$ cat src/rtl/ym_clk_phase_gen.sv
// Samples phi_in into MCLK and emits non-overlapping c1/c2 enables, a slot counter with frame sync, and a lost-clock flag.
// Latency: 3 MCLK edges from phi_in rising to c1/c2; no backpressure, all outputs free-running.
module ym_clk_phase_gen #(
    parameter int PRESCALE  = 4,
    parameter int NUM_SLOTS = 18,
    parameter int SLOT_W    = 5,
    parameter int TIMEOUT   = 1024
) (
    input  logic              MCLK,
    input  logic              rst,
    input  logic              phi_in,
    output logic              c1,
    output logic              c2,
    output logic [SLOT_W-1:0] slot,
    output logic              sync,
    output logic              clk_lost
);
    localparam int PW = $clog2(PRESCALE);
    localparam logic [PW-1:0]     P_LAST    = PW'(PRESCALE - 1);
    localparam logic [PW-1:0]     P_HALF    = PW'(PRESCALE / 2);
    localparam logic [SLOT_W-1:0] S_LAST    = SLOT_W'(NUM_SLOTS - 1);
    localparam logic [15:0]       IDLE_LAST = 16'(TIMEOUT - 1);
    localparam logic [15:0]       IDLE_MAX  = 16'(TIMEOUT);

    logic          s1, s2, s3;
    logic [PW-1:0] pcnt;
    logic [15:0]   idle_cnt;
    logic          tick;
    logic          c1_hit;
    logic          c2_hit;

    assign tick   = s2 & ~s3;
    assign c1_hit = tick & (pcnt == '0);
    assign c2_hit = tick & (pcnt == P_HALF);

    always_ff @(posedge MCLK) begin
        if (rst) begin
            s1       <= 1'b0;
            s2       <= 1'b0;
            s3       <= 1'b0;
            pcnt     <= '0;
            c1       <= 1'b0;
            c2       <= 1'b0;
            slot     <= '0;
            sync     <= 1'b0;
            idle_cnt <= '0;
            clk_lost <= 1'b0;
        end else begin
            s1 <= phi_in;
            s2 <= s1;
            s3 <= s2;

            if (tick)
                pcnt <= (pcnt == P_LAST) ? '0 : pcnt + 1'b1;

            c1   <= c1_hit;
            c2   <= c2_hit;
            sync <= c2_hit & (slot == S_LAST);
            if (c2_hit)
                slot <= (slot == S_LAST) ? '0 : slot + 1'b1;

            // pcnt/slot only move on tick, so a stalled clock freezes the phase in place
            if (tick)
                idle_cnt <= '0;
            else if (idle_cnt != IDLE_MAX)
                idle_cnt <= idle_cnt + 16'd1;
            clk_lost <= ((idle_cnt == IDLE_LAST) & ~tick) | (clk_lost & ~tick);
        end
    end
endmodule

$ cat config.mk
export PLATFORM = asap7
export DESIGN_NAME = ym_clk_phase_gen
export DESIGN_NICKNAME = d
export VERILOG_FILES = /design/src/rtl/ym_clk_phase_gen.sv
export SDC_FILE = /design/constraint.sdc
export NUM_CORES = 1
export LEC_CHECK = 0
export ABC_AREA = 1
export BUFFER_PORTS_ARGS = -buffer_cell BUFx2_ASAP7_75t_R
export CORE_MARGIN = 1.5
export CORE_UTILIZATION = 59
export CORNER = WC
export CTS_BUF_LIST = BUFx8_ASAP7_75t_R BUFx16f_ASAP7_75t_R
export DETAILED_ROUTE_END_ITERATION = 8
export MAX_ROUTING_LAYER = M5
export PLACE_DENSITY_LB_ADDON = 0.05
export SLEW_MARGIN = 20
export SYNTH_ARGS = -nofsm -noshare
export SYNTH_HDL_FRONTEND = slang
export SYNTH_SLANG_ARGS = --single-unit
$ cat constraint.sdc
# times in ps, capacitances in fF
create_clock -name MCLK -period 390 [get_ports MCLK]
set_clock_uncertainty 5 [all_clocks]
set_input_delay 58.5 -clock MCLK [delete_from_list [all_inputs] [get_ports MCLK]]
set_output_delay 58.5 -clock MCLK [all_outputs]
set_load 2 [all_outputs]
==> impl_metrics.csv, run 1 <==
group,metric,value,unit
route,antenna_violating_nets_post_route,0,
flow_run,max_cap_violation_count,0,
power,cellInternalPower,0.130,mW
die,io_pins,12,
clocking,root_cell_of_the_clock_tree,"BUFx8",
timing,worst_slew_margin_rel,0.635,
setup_path,worst-path-max-fanout,8,
place,place.gp.congestion,0.555,
clocking,cts_htree_levels,2,
clocking,clock_tree.buffer_depth,2,
timing,final_max_slew_viol_count,0,
power,power.share.combinational,0.044,
die,core,36.9,um2
global_routing,grt_pass1_vias,1415,
die,chipWidth,9.27,um
timing,finalSetupViolCount,0,
logic_synthesis,yosysWarningCount,1,
setup_path,worst_r2r_endpoint,"idle_cnt[7]",
die,floorplan.initialDensity,0.628,
power,p_seq_frac,0.465,
clocking,tritoncts.num_buffers,5,
clocking,clock_sink_count,30,
logic_synthesis,flip_flop_and_latch_count_after_synthesis,30,
die,core.rowCount,22,
setup_path,worst-r2r-setup-slack,53,ps
final_layout,post_route_cells_drive_above_1_share,0.235,
logic_synthesis,synthesized_netlist_cell_count,186,
die,die-height,9.27,um
timing,fin_crit_sh,0.864,
setup_path,arrival,378,ps
hold_path,hold_path.startpoint,"rst",
setup_path,cp-startpoint,"idle_cnt[2]",
setup_path,worstSetupPathType,"reg -> reg",
timing,timing.hold.ws,18.3,ps
clocking,worst_skew_pair.late_latency,65,ps
power,power.total,0.160,mW
logic_synthesis,mappedNetlistNets,189,
clocking,clkSlewWorstSetupHoldPaths,20,ps
setup_path,start_kind,"flop",
timing,setup-tns-final,0,ps
setup_path,worst_r2r_path_depth,5,
power,power_density,6030,mW/mm2
timing,period_needed,337,ps
logic_synthesis,syn-cell-area,23.2,um2
power,part_of_the_total_power_dissipated_in_the_clock_network,0.491,
route,via_density_per_instance,5.67,
setup_path,worstPathRequired,432,ps
final_layout,antenna_cells,0,
place,hpwl,255,um
timing,achievable-frequency,2970,MHz
route,vias,1405,
clocking,tritoncts,"built",
clocking,cts_hold_repair.buffers,0,
status,outcome,"finished clean",
power,irDropWorstVdd,2.39,mV
route,drt_first_iter_violations,8,
timing,rsz_0062_raised_after_global_routing,"false",
setup_path,critical_path.endpoint_type,"flop",
setup_path,crit_path_end,"idle_cnt[7]",
route,drt_pass1_iterations,2,
global_routing,grt_start_max_net_pins,12,
global_routing,grt_residual_overflow,0,
final_layout,final_nets,206,
timing,max_slew.worst_pin.slew,117,ps
final_layout,syn_to_layout_area_delta,14.7,%
clocking,number_of_gates_resized_after_cts,0,
place,buffer_ports.inserted,11,
clocking,postCtsSetupBuffers,0,
power,power_switching,0.0303,mW
hold_path,worstHoldPathType,"in -> reg",
logic_synthesis,avgSynthCellArea,0.125,um2
die,dieArea,85.9,um2
route,detail_route.wirelength,318,um
route,drt-wirelength-per-cell,1.28,um
route,drc_errors,0,
global_routing,grt_pass1_wl,577,um
setup_path,worst_reg2reg_path_startpoint,"idle_cnt[2]",
power,switching_share,0.189,
timing,hold_violations,0,
logic_synthesis,post_synth_num_cell_types,20,
logic_synthesis,synth.yosys.seq_area_share,0.378,
global_routing,global_route.usage.total,0.0667,
final_layout,final_core_util,0.721,
power,p_leak,312,nW
final_layout,fillCellCount,200,
per-layer routing:
metal  share of wire  routed length (um)  global-route usage  vias up
M3              0.50                 160               0.100       48
M2              0.40                 126               0.106      736
M1                 -                   -                   -      610
M6                 0                   0                   -        0
M4             0.060                  19              0.0216       11
M7                 0                   0                   -        -
M5             0.038                  12              0.0233        0
cell usage after synthesis, drive strengths merged:
| library cell | instances | area (um2) |
|---|---|---|
| NOR2 | 37 | 3.76 |
| DFFHQN | 30 | 8.75 |
| INV | 30 | 1.36 |
| NAND2 | 30 | 2.86 |
| AND3 | 14 | 1.22 |
| AOI21 | 9 | 1.05 |
| NAND3 | 7 | 1.12 |
| AND2 | 5 | 0.437 |
| AO21 | 5 | 0.437 |
| OA21 | 5 | 0.510 |
| OAI21 | 5 | 0.583 |
| BUF | 2 | 0.160 |
| NOR3 | 2 | 0.321 |
| OR3 | 2 | 0.175 |
| XOR2 | 2 | 0.321 |
| AND4 | 1 | 0.102 |
sequential cells by signal (all words and copies together), names as in the netlist:
signal,cells
c1,1
slot,5
s2,1
sync,1
pcnt,2
s3,1
clk_lost,1
c2,1
s1,1
idle_cnt,16
logic make-up (layout without fill, tap and decap cells):
logic type,count (synthesis),after routing,share of synthesized area
and+or+nand+nor,98,98,0.432
buffers and inverters,32,50,0.0654
DFF,30,30,0.378
AOI/OAI and AO/OA,24,24,0.111
xor gates and xnor gates,2,2,0.0138
power groups by stage:
| stage | sequential (mW) | combinational [mW] | clock [mW] |
|---|---|---|---|
| 2_1_floorplan | 0.0767 | 0.00589 | 0 |
| 3_3_place_gp | 0.0768 | 0.00699 | 0 |
| 3_5_place_dp | 0.0768 | 0.00711 | 0 |
| 4_1_cts | 0.0746 | 0.00715 | 0.0794 |
| 5_1_grt | 0.0746 | 0.00749 | 0.0816 |
| 6_report | 0.0746 | 0.00707 | 0.0787 |
how the worst min path moves through the flow:
stage / to / slack [ps] / depth (start not counted)
after floorplan: s2 / 46 / 1
after global placement: s2 / 68 / 1
after detailed placement: s2 / 72 / 1
after CTS: s2 / 17 / 2
after global routing: s3 / 18 / 2
final: s2 / 18 / 2
area by class of cell:
cell class                 count  area [um2]  share of cell area
clock buffer                   8        1.40              0.0527
inverter                      30        1.36              0.0510
multi-input combinational    124        12.9               0.485
sequential                    30        8.75               0.329
tap                           44        1.28              0.0483
timing repair buffer          12       0.889              0.0335
per-stage QoR:
stage | instance area, um2 | instances | worst slack (ps)
CTS | 26.6 | 248 | 51.6
detailed placement | 25.2 | 240 | 45.7
global placement | 25.2 | 240 | 53.5
floorplan | 23.2 | 186 | 63.5
finish | 26.6 | 248 | 53.2
global route | 26.6 | 248 | 39.6
layout by cell type, fill, tap and decap left out:
master,instances
NAND2x2,4
INVx2,3
NOR2x2,9
AOI21x1,9
DFFHQNx1,30
BUFx3,1
NOR2x1,28
XOR2x2,2
AND4x1,1
OAI21x1,5
OA21x2,5
AO21x1,5
INVx1,27
AND3x1,14
NAND3x1,7
AND2x2,5
BUFx2,11
NOR3x1,2
NAND2x1,26
BUFx8,8
OR3x1,2
worst max-delay path, stage by stage (launching register included):
cell and delay, ps:
DFFHQNx1 106, NOR2x2 38, NAND2x2 47, NOR2x2 50
XOR2x2 58, NOR2x2 14
Note: power is estimated with default switching activity, not from simulation.
==> inputs of run 2 (changes only) <==
- CAP_MARGIN: unset -> 20
- PLACE_DENSITY: unset -> 0.87
- PLACE_DENSITY_LB_ADDON: 0.05 -> unset
==> impl_metrics.csv, run 2 (same netlist as run 1, synthesis figures left out) <==
group,metric,value,unit
status,outcome,"finished clean",
setup_path,arrival,380,ps
flow_run,max_cap_violation_count,0,
die,floorplan.initialDensity,0.628,
setup_path,crit_path_max_incr_delay,107,ps
final_layout,layout_common_cells,"DFFHQNx1 (30), NOR2x1 (28), INVx1 (27), NAND2x1 (26), AND3x1 (14)",
clocking,clock_sink_count,30,
final_layout,regMostFlops,"idle_cnt",
global_routing,grt_residual_overflow,0,
final_layout,final_common_cell,"DFFHQNx1",
final_layout,largest_reg_flops,16,
timing,fin_crit_sh,0.866,
timing,final_max_slew_viol_count,0,
setup_path,critical_path.slowest_cell,"DFFHQNx1",
setup_path,start_kind,"flop",
place,buffer_ports.inserted,11,
die,chipWidth,9.27,um
global_routing,grt_pass1_wl,591,um
die,core,36.9,um2
timing,hold_violations,0,
setup_path,worstSetupPathType,"reg -> reg",
hold_path,hold_path.startpoint,"rst",
final_layout,syn_to_layout_area_delta,14.9,%
die,die-height,9.27,um
timing,setup-tns-final,0,ps
route,vias,1436,
setup_path,worstPathRequired,432,ps
route,drt-wirelength-per-cell,1.35,um
timing,worst_slew_margin_rel,0.642,
place,hpwl,268,um
setup_path,crit_family,"simple AND/OR/NAND/NOR gates",
timing,rsz_0062_raised_after_global_routing,"false",
final_layout,final_nets,206,
power,power_density,6110,mW/mm2
clocking,postCtsSetupBuffers,0,
global_routing,global_route.usage.total,0.0680,
clocking,root_cell_of_the_clock_tree,"BUFx8",
route,antenna_violating_nets_post_route,0,
route,drt_first_iter_violations,13,
setup_path,worst-r2r-setup-slack,52,ps
hold_path,worstHoldPathType,"in -> reg",
setup_path,timing.critical_path.mode_cell,"NOR2x2",
clocking,tritoncts.num_buffers,5,
timing,period_needed,338,ps
hold_path,worstHoldEndpoint,"s2",
global_routing,grt_pass1_vias,1415,
clocking,clkSlewWorstSetupHoldPaths,20,ps
timing,timing.hold.ws,18.0,ps
setup_path,worst_reg2reg_path_startpoint,"idle_cnt[2]",
setup_path,path_buf_inv,0,
power,irDropWorstVdd,2.53,mV
die,core.rowCount,22,
setup_path,worst_r2r_path_depth,5,
clocking,cts_htree_levels,2,
setup_path,timing.critical_path.cells,"NOR2x2, NAND2x2, NOR2x2, XOR2x2, NOR2x2",
setup_path,worst-path-max-fanout,8,
route,detail_route.wirelength,335,um
die,dieArea,85.9,um2
final_layout,top_regs,"idle_cnt (16), slot (5), pcnt (2)",
final_layout,antenna_cells,0,
timing,finalSetupViolCount,0,
hold_path,whs_path_depth,2,
place,place.gp.congestion,0.504,
timing,achievable-frequency,2960,MHz
clocking,clock_tree.buffer_depth,2,
clocking,cts_hold_repair.buffers,0,
global_routing,grt_start_max_net_pins,12,
clocking,number_of_gates_resized_after_cts,0,
timing,max_slew.worst_pin.slew,115,ps
setup_path,worst_r2r_endpoint,"idle_cnt[7]",
clocking,tritoncts,"built",
clocking,worst_skew_pair.late_latency,66,ps
power,p_leak,313,nW
route,drt_pass1_iterations,2,
setup_path,critical_path.endpoint_type,"flop",
route,via_density_per_instance,5.79,
die,io_pins,12,
final_layout,post_route_cells_drive_above_1_share,0.235,
route,drc_errors,0,
run 2: changes by cell type in the layout (fill, tap and decap cells not counted), sizes merged:
cell,change
INV,+1
BUF,-1
run 2: cell type report:
class	instances	area (um2)
tap	44	1.28
multi-input combinational	124	12.9
inverter	30	1.36
clock buffer	7	1.37
clock inverter	1	0.0583
sequential	30	8.75
fill	176	10.3
timing repair buffer	12	0.889
run 2: layer usage:
layer	global-route usage	wire length (um)	part of all wire	vias to the layer above
M3	0.111	175	0.52	37
M1	-	-	-	610
M4	0.0235	16	0.048	14
M6	-	0	0	0
M2	0.103	134	0.40	775
M7	-	0	0	-
M5	0.0160	9	0.027	0
run 2: power breakdown:
group	switching [mW]	internal [mW]
Sequential	0.00130	0.0731
Combinational	0.00434	0.00249
Clock	0.0262	0.0547
run 2: per-stage QoR:
stage          worst slack, ps   util  cells  cell area, um2  total power [mW]
5_1_grt                   37.2  0.721    248            26.6             0.166
4_1_cts                   51.1  0.721    248            26.6             0.163
3_3_place_gp              55.0  0.683    240            25.2            0.0837
2_1_floorplan             63.5      -    186            23.2            0.0826
3_5_place_dp              46.4  0.683    240            25.2            0.0839
6_report                  52.3  0.721    248            26.6             0.162
run 2: worst register-to-register path, stage by stage, from the launching register on:
cell,delay [ps]
DFFHQNx1,107
NOR2x2,37
NAND2x2,46
NOR2x2,51
XOR2x2,59
NOR2x2,14
run 2: worst max path at each step:
| stage | from | endpoint | slack, ps | cells after the start |
|---|---|---|---|---|
| 6_report | idle_cnt[2] | idle_cnt[7] | 52 | 5 |
| 5_1_grt | idle_cnt[2] | idle_cnt[7] | 37 | 5 |
| 4_1_cts | idle_cnt[2] | idle_cnt[7] | 51 | 5 |
| 3_5_place_dp | idle_cnt[2] | idle_cnt[7] | 46 | 5 |
| 3_3_place_gp | idle_cnt[2] | idle_cnt[7] | 55 | 5 |
| 2_1_floorplan | idle_cnt[2] | idle_cnt[7] | 64 | 5 |
==> inputs of run 3 (changes only) <==
- REMOVE_ABC_BUFFERS: unset -> 1
==> impl_metrics.csv, run 3 (same netlist as run 1, synthesis figures left out) <==
group,metric,value,unit
status,outcome,"finished clean",
die,chipWidth,9.27,um
final_layout,largest_reg_flops,16,
clocking,root_cell_of_the_clock_tree,"BUFx8",
final_layout,stdcell_count,248,
clocking,tritoncts,"built",
route,detail_route.wirelength,347,um
route,drc_errors,0,
flow_run,max_cap_violation_count,0,
clocking,cts_htree_levels,2,
global_routing,global_route.usage.total,0.0711,
route,vias,1433,
global_routing,grt_pass1_wl,602,um
timing,fin_crit_sh,0.884,
hold_path,worstHoldEndpoint,"s3",
timing,finalSetupViolCount,0,
clocking,number_of_gates_resized_after_cts,0,
timing,setup-tns-final,0,ps
setup_path,arrival,387,ps
clocking,postCtsSetupBuffers,0,
clocking,clkSlewWorstSetupHoldPaths,20,ps
setup_path,worst_reg2reg_path_startpoint,"idle_cnt[2]",
setup_path,worst-r2r-setup-slack,45,ps
timing,achievable-frequency,2900,MHz
die,core,36.9,um2
place,place.gp.congestion,0.539,
clocking,tritoncts.num_buffers,5,
place,hpwl,268,um
clocking,clock_tree.buffer_depth,2,
timing,worst_slew_margin_rel,0.642,
setup_path,worst_r2r_endpoint,"idle_cnt[7]",
final_layout,final_nets,206,
final_layout,fillCellCount,171,
die,io_pins,12,
power,p_leak,311,nW
power,irDropWorstVdd,2.51,mV
route,drt_pass1_iterations,2,
final_layout,antenna_cells,0,
setup_path,critical_path.endpoint_type,"flop",
timing,period_needed,345,ps
final_layout,post_route_cells_drive_above_1_share,0.235,
timing,rsz_0062_raised_after_global_routing,"false",
hold_path,whs_path_depth,2,
setup_path,worst_r2r_path_depth,5,
route,drt-wirelength-per-cell,1.40,um
die,floorplan.initialDensity,0.628,
hold_path,hold_path.startpoint,"rst",
final_layout,regMostFlops,"idle_cnt",
global_routing,grt_pass1_vias,1396,
route,antenna_violating_nets_post_route,0,
clocking,worst_skew_pair.late_latency,66,ps
place,dpl.cell_count,240,
timing,final_max_slew_viol_count,0,
die,die-height,9.27,um
setup_path,start_kind,"flop",
final_layout,final_common_cell,"DFFHQNx1",
hold_path,worstHoldPathType,"in -> reg",
place,buffer_ports.inserted,11,
setup_path,worstSetupPathType,"reg -> reg",
die,core.rowCount,22,
clocking,clock_sink_count,30,
final_layout,layout_common_cells,"DFFHQNx1 (30), NOR2x1 (28), INVx1 (27), NAND2x1 (26), AND3x1 (14)",
setup_path,worst-path-max-fanout,8,
final_layout,top_regs,"idle_cnt (16), slot (5), pcnt (2)",
timing,hold_violations,0,
route,drt_first_iter_violations,4,
timing,max_slew.worst_pin.slew,115,ps
setup_path,cp-startpoint,"idle_cnt[2]",
final_layout,syn_to_layout_area_delta,14.7,%
die,dieArea,85.9,um2
power,power_density,6040,mW/mm2
global_routing,grt_residual_overflow,0,
setup_path,worstPathRequired,433,ps
route,via_density_per_instance,5.78,
global_routing,grt_start_max_net_pins,12,
clocking,cts_hold_repair.buffers,0,
-- run 3: cell type report --
cell class	instances	area, um2	area share
multi-input cells	124	12.9	0.486
clock buffers	8	1.40	0.0527
inverters	30	1.36	0.0510
well taps	44	1.28	0.0483
flip-flops and latches	30	8.75	0.329
repair buffers	12	0.875	0.0329
-- run 3: critical path: stages, from the launching register on --
cell,delay [ps]
DFFHQNx1,107
NOR2x2,39
NAND2x2,47
NOR2x2,50
XOR2x2,59
NOR2x2,16
-- run 3: power by group --
part / switching [mW] / leakage, nW / internal [mW]
sequential: 0.00130 / 76.7 / 0.0732
combinational: 0.00432 / 208 / 0.00244
clock: 0.0249 / 26.4 / 0.0541
-- run 3: through the flow --
stage / util / hold WS, ps / worst slack (ps) / power (mW) / cell area, um2
final: 0.720 / 16.0 / 45.2 / 0.160 / 26.6
after global placement: 0.682 / 68.0 / 55.1 / 0.0836 / 25.2
after detailed placement: 0.682 / 69.6 / 46.0 / 0.0838 / 25.2
after floorplan: - / 46.3 / 29.7 / 0.0824 / 23.0
after CTS: 0.720 / 15.3 / 45.7 / 0.162 / 26.6
after global routing: 0.720 / 16.1 / 32.6 / 0.164 / 26.6
-- run 3: worst max path at each step --
stage	endpoint	slack [ps]	cells after the start
detailed placement	idle_cnt[7]	46	5
CTS	idle_cnt[7]	46	5
global route	idle_cnt[7]	33	5
finish	idle_cnt[7]	45	5
floorplan	idle_cnt[1]	30	5
global placement	idle_cnt[7]	55	5
-- run 3: routing by layer --
metal  vias up  GRT usage  wire length (um)
M7           -          -                 0
M6           0          -                 0
M5           0     0.0209                10
M4          15     0.0211                17
M3          41      0.114               181
M2         767      0.109               137
M1         610          -                 -
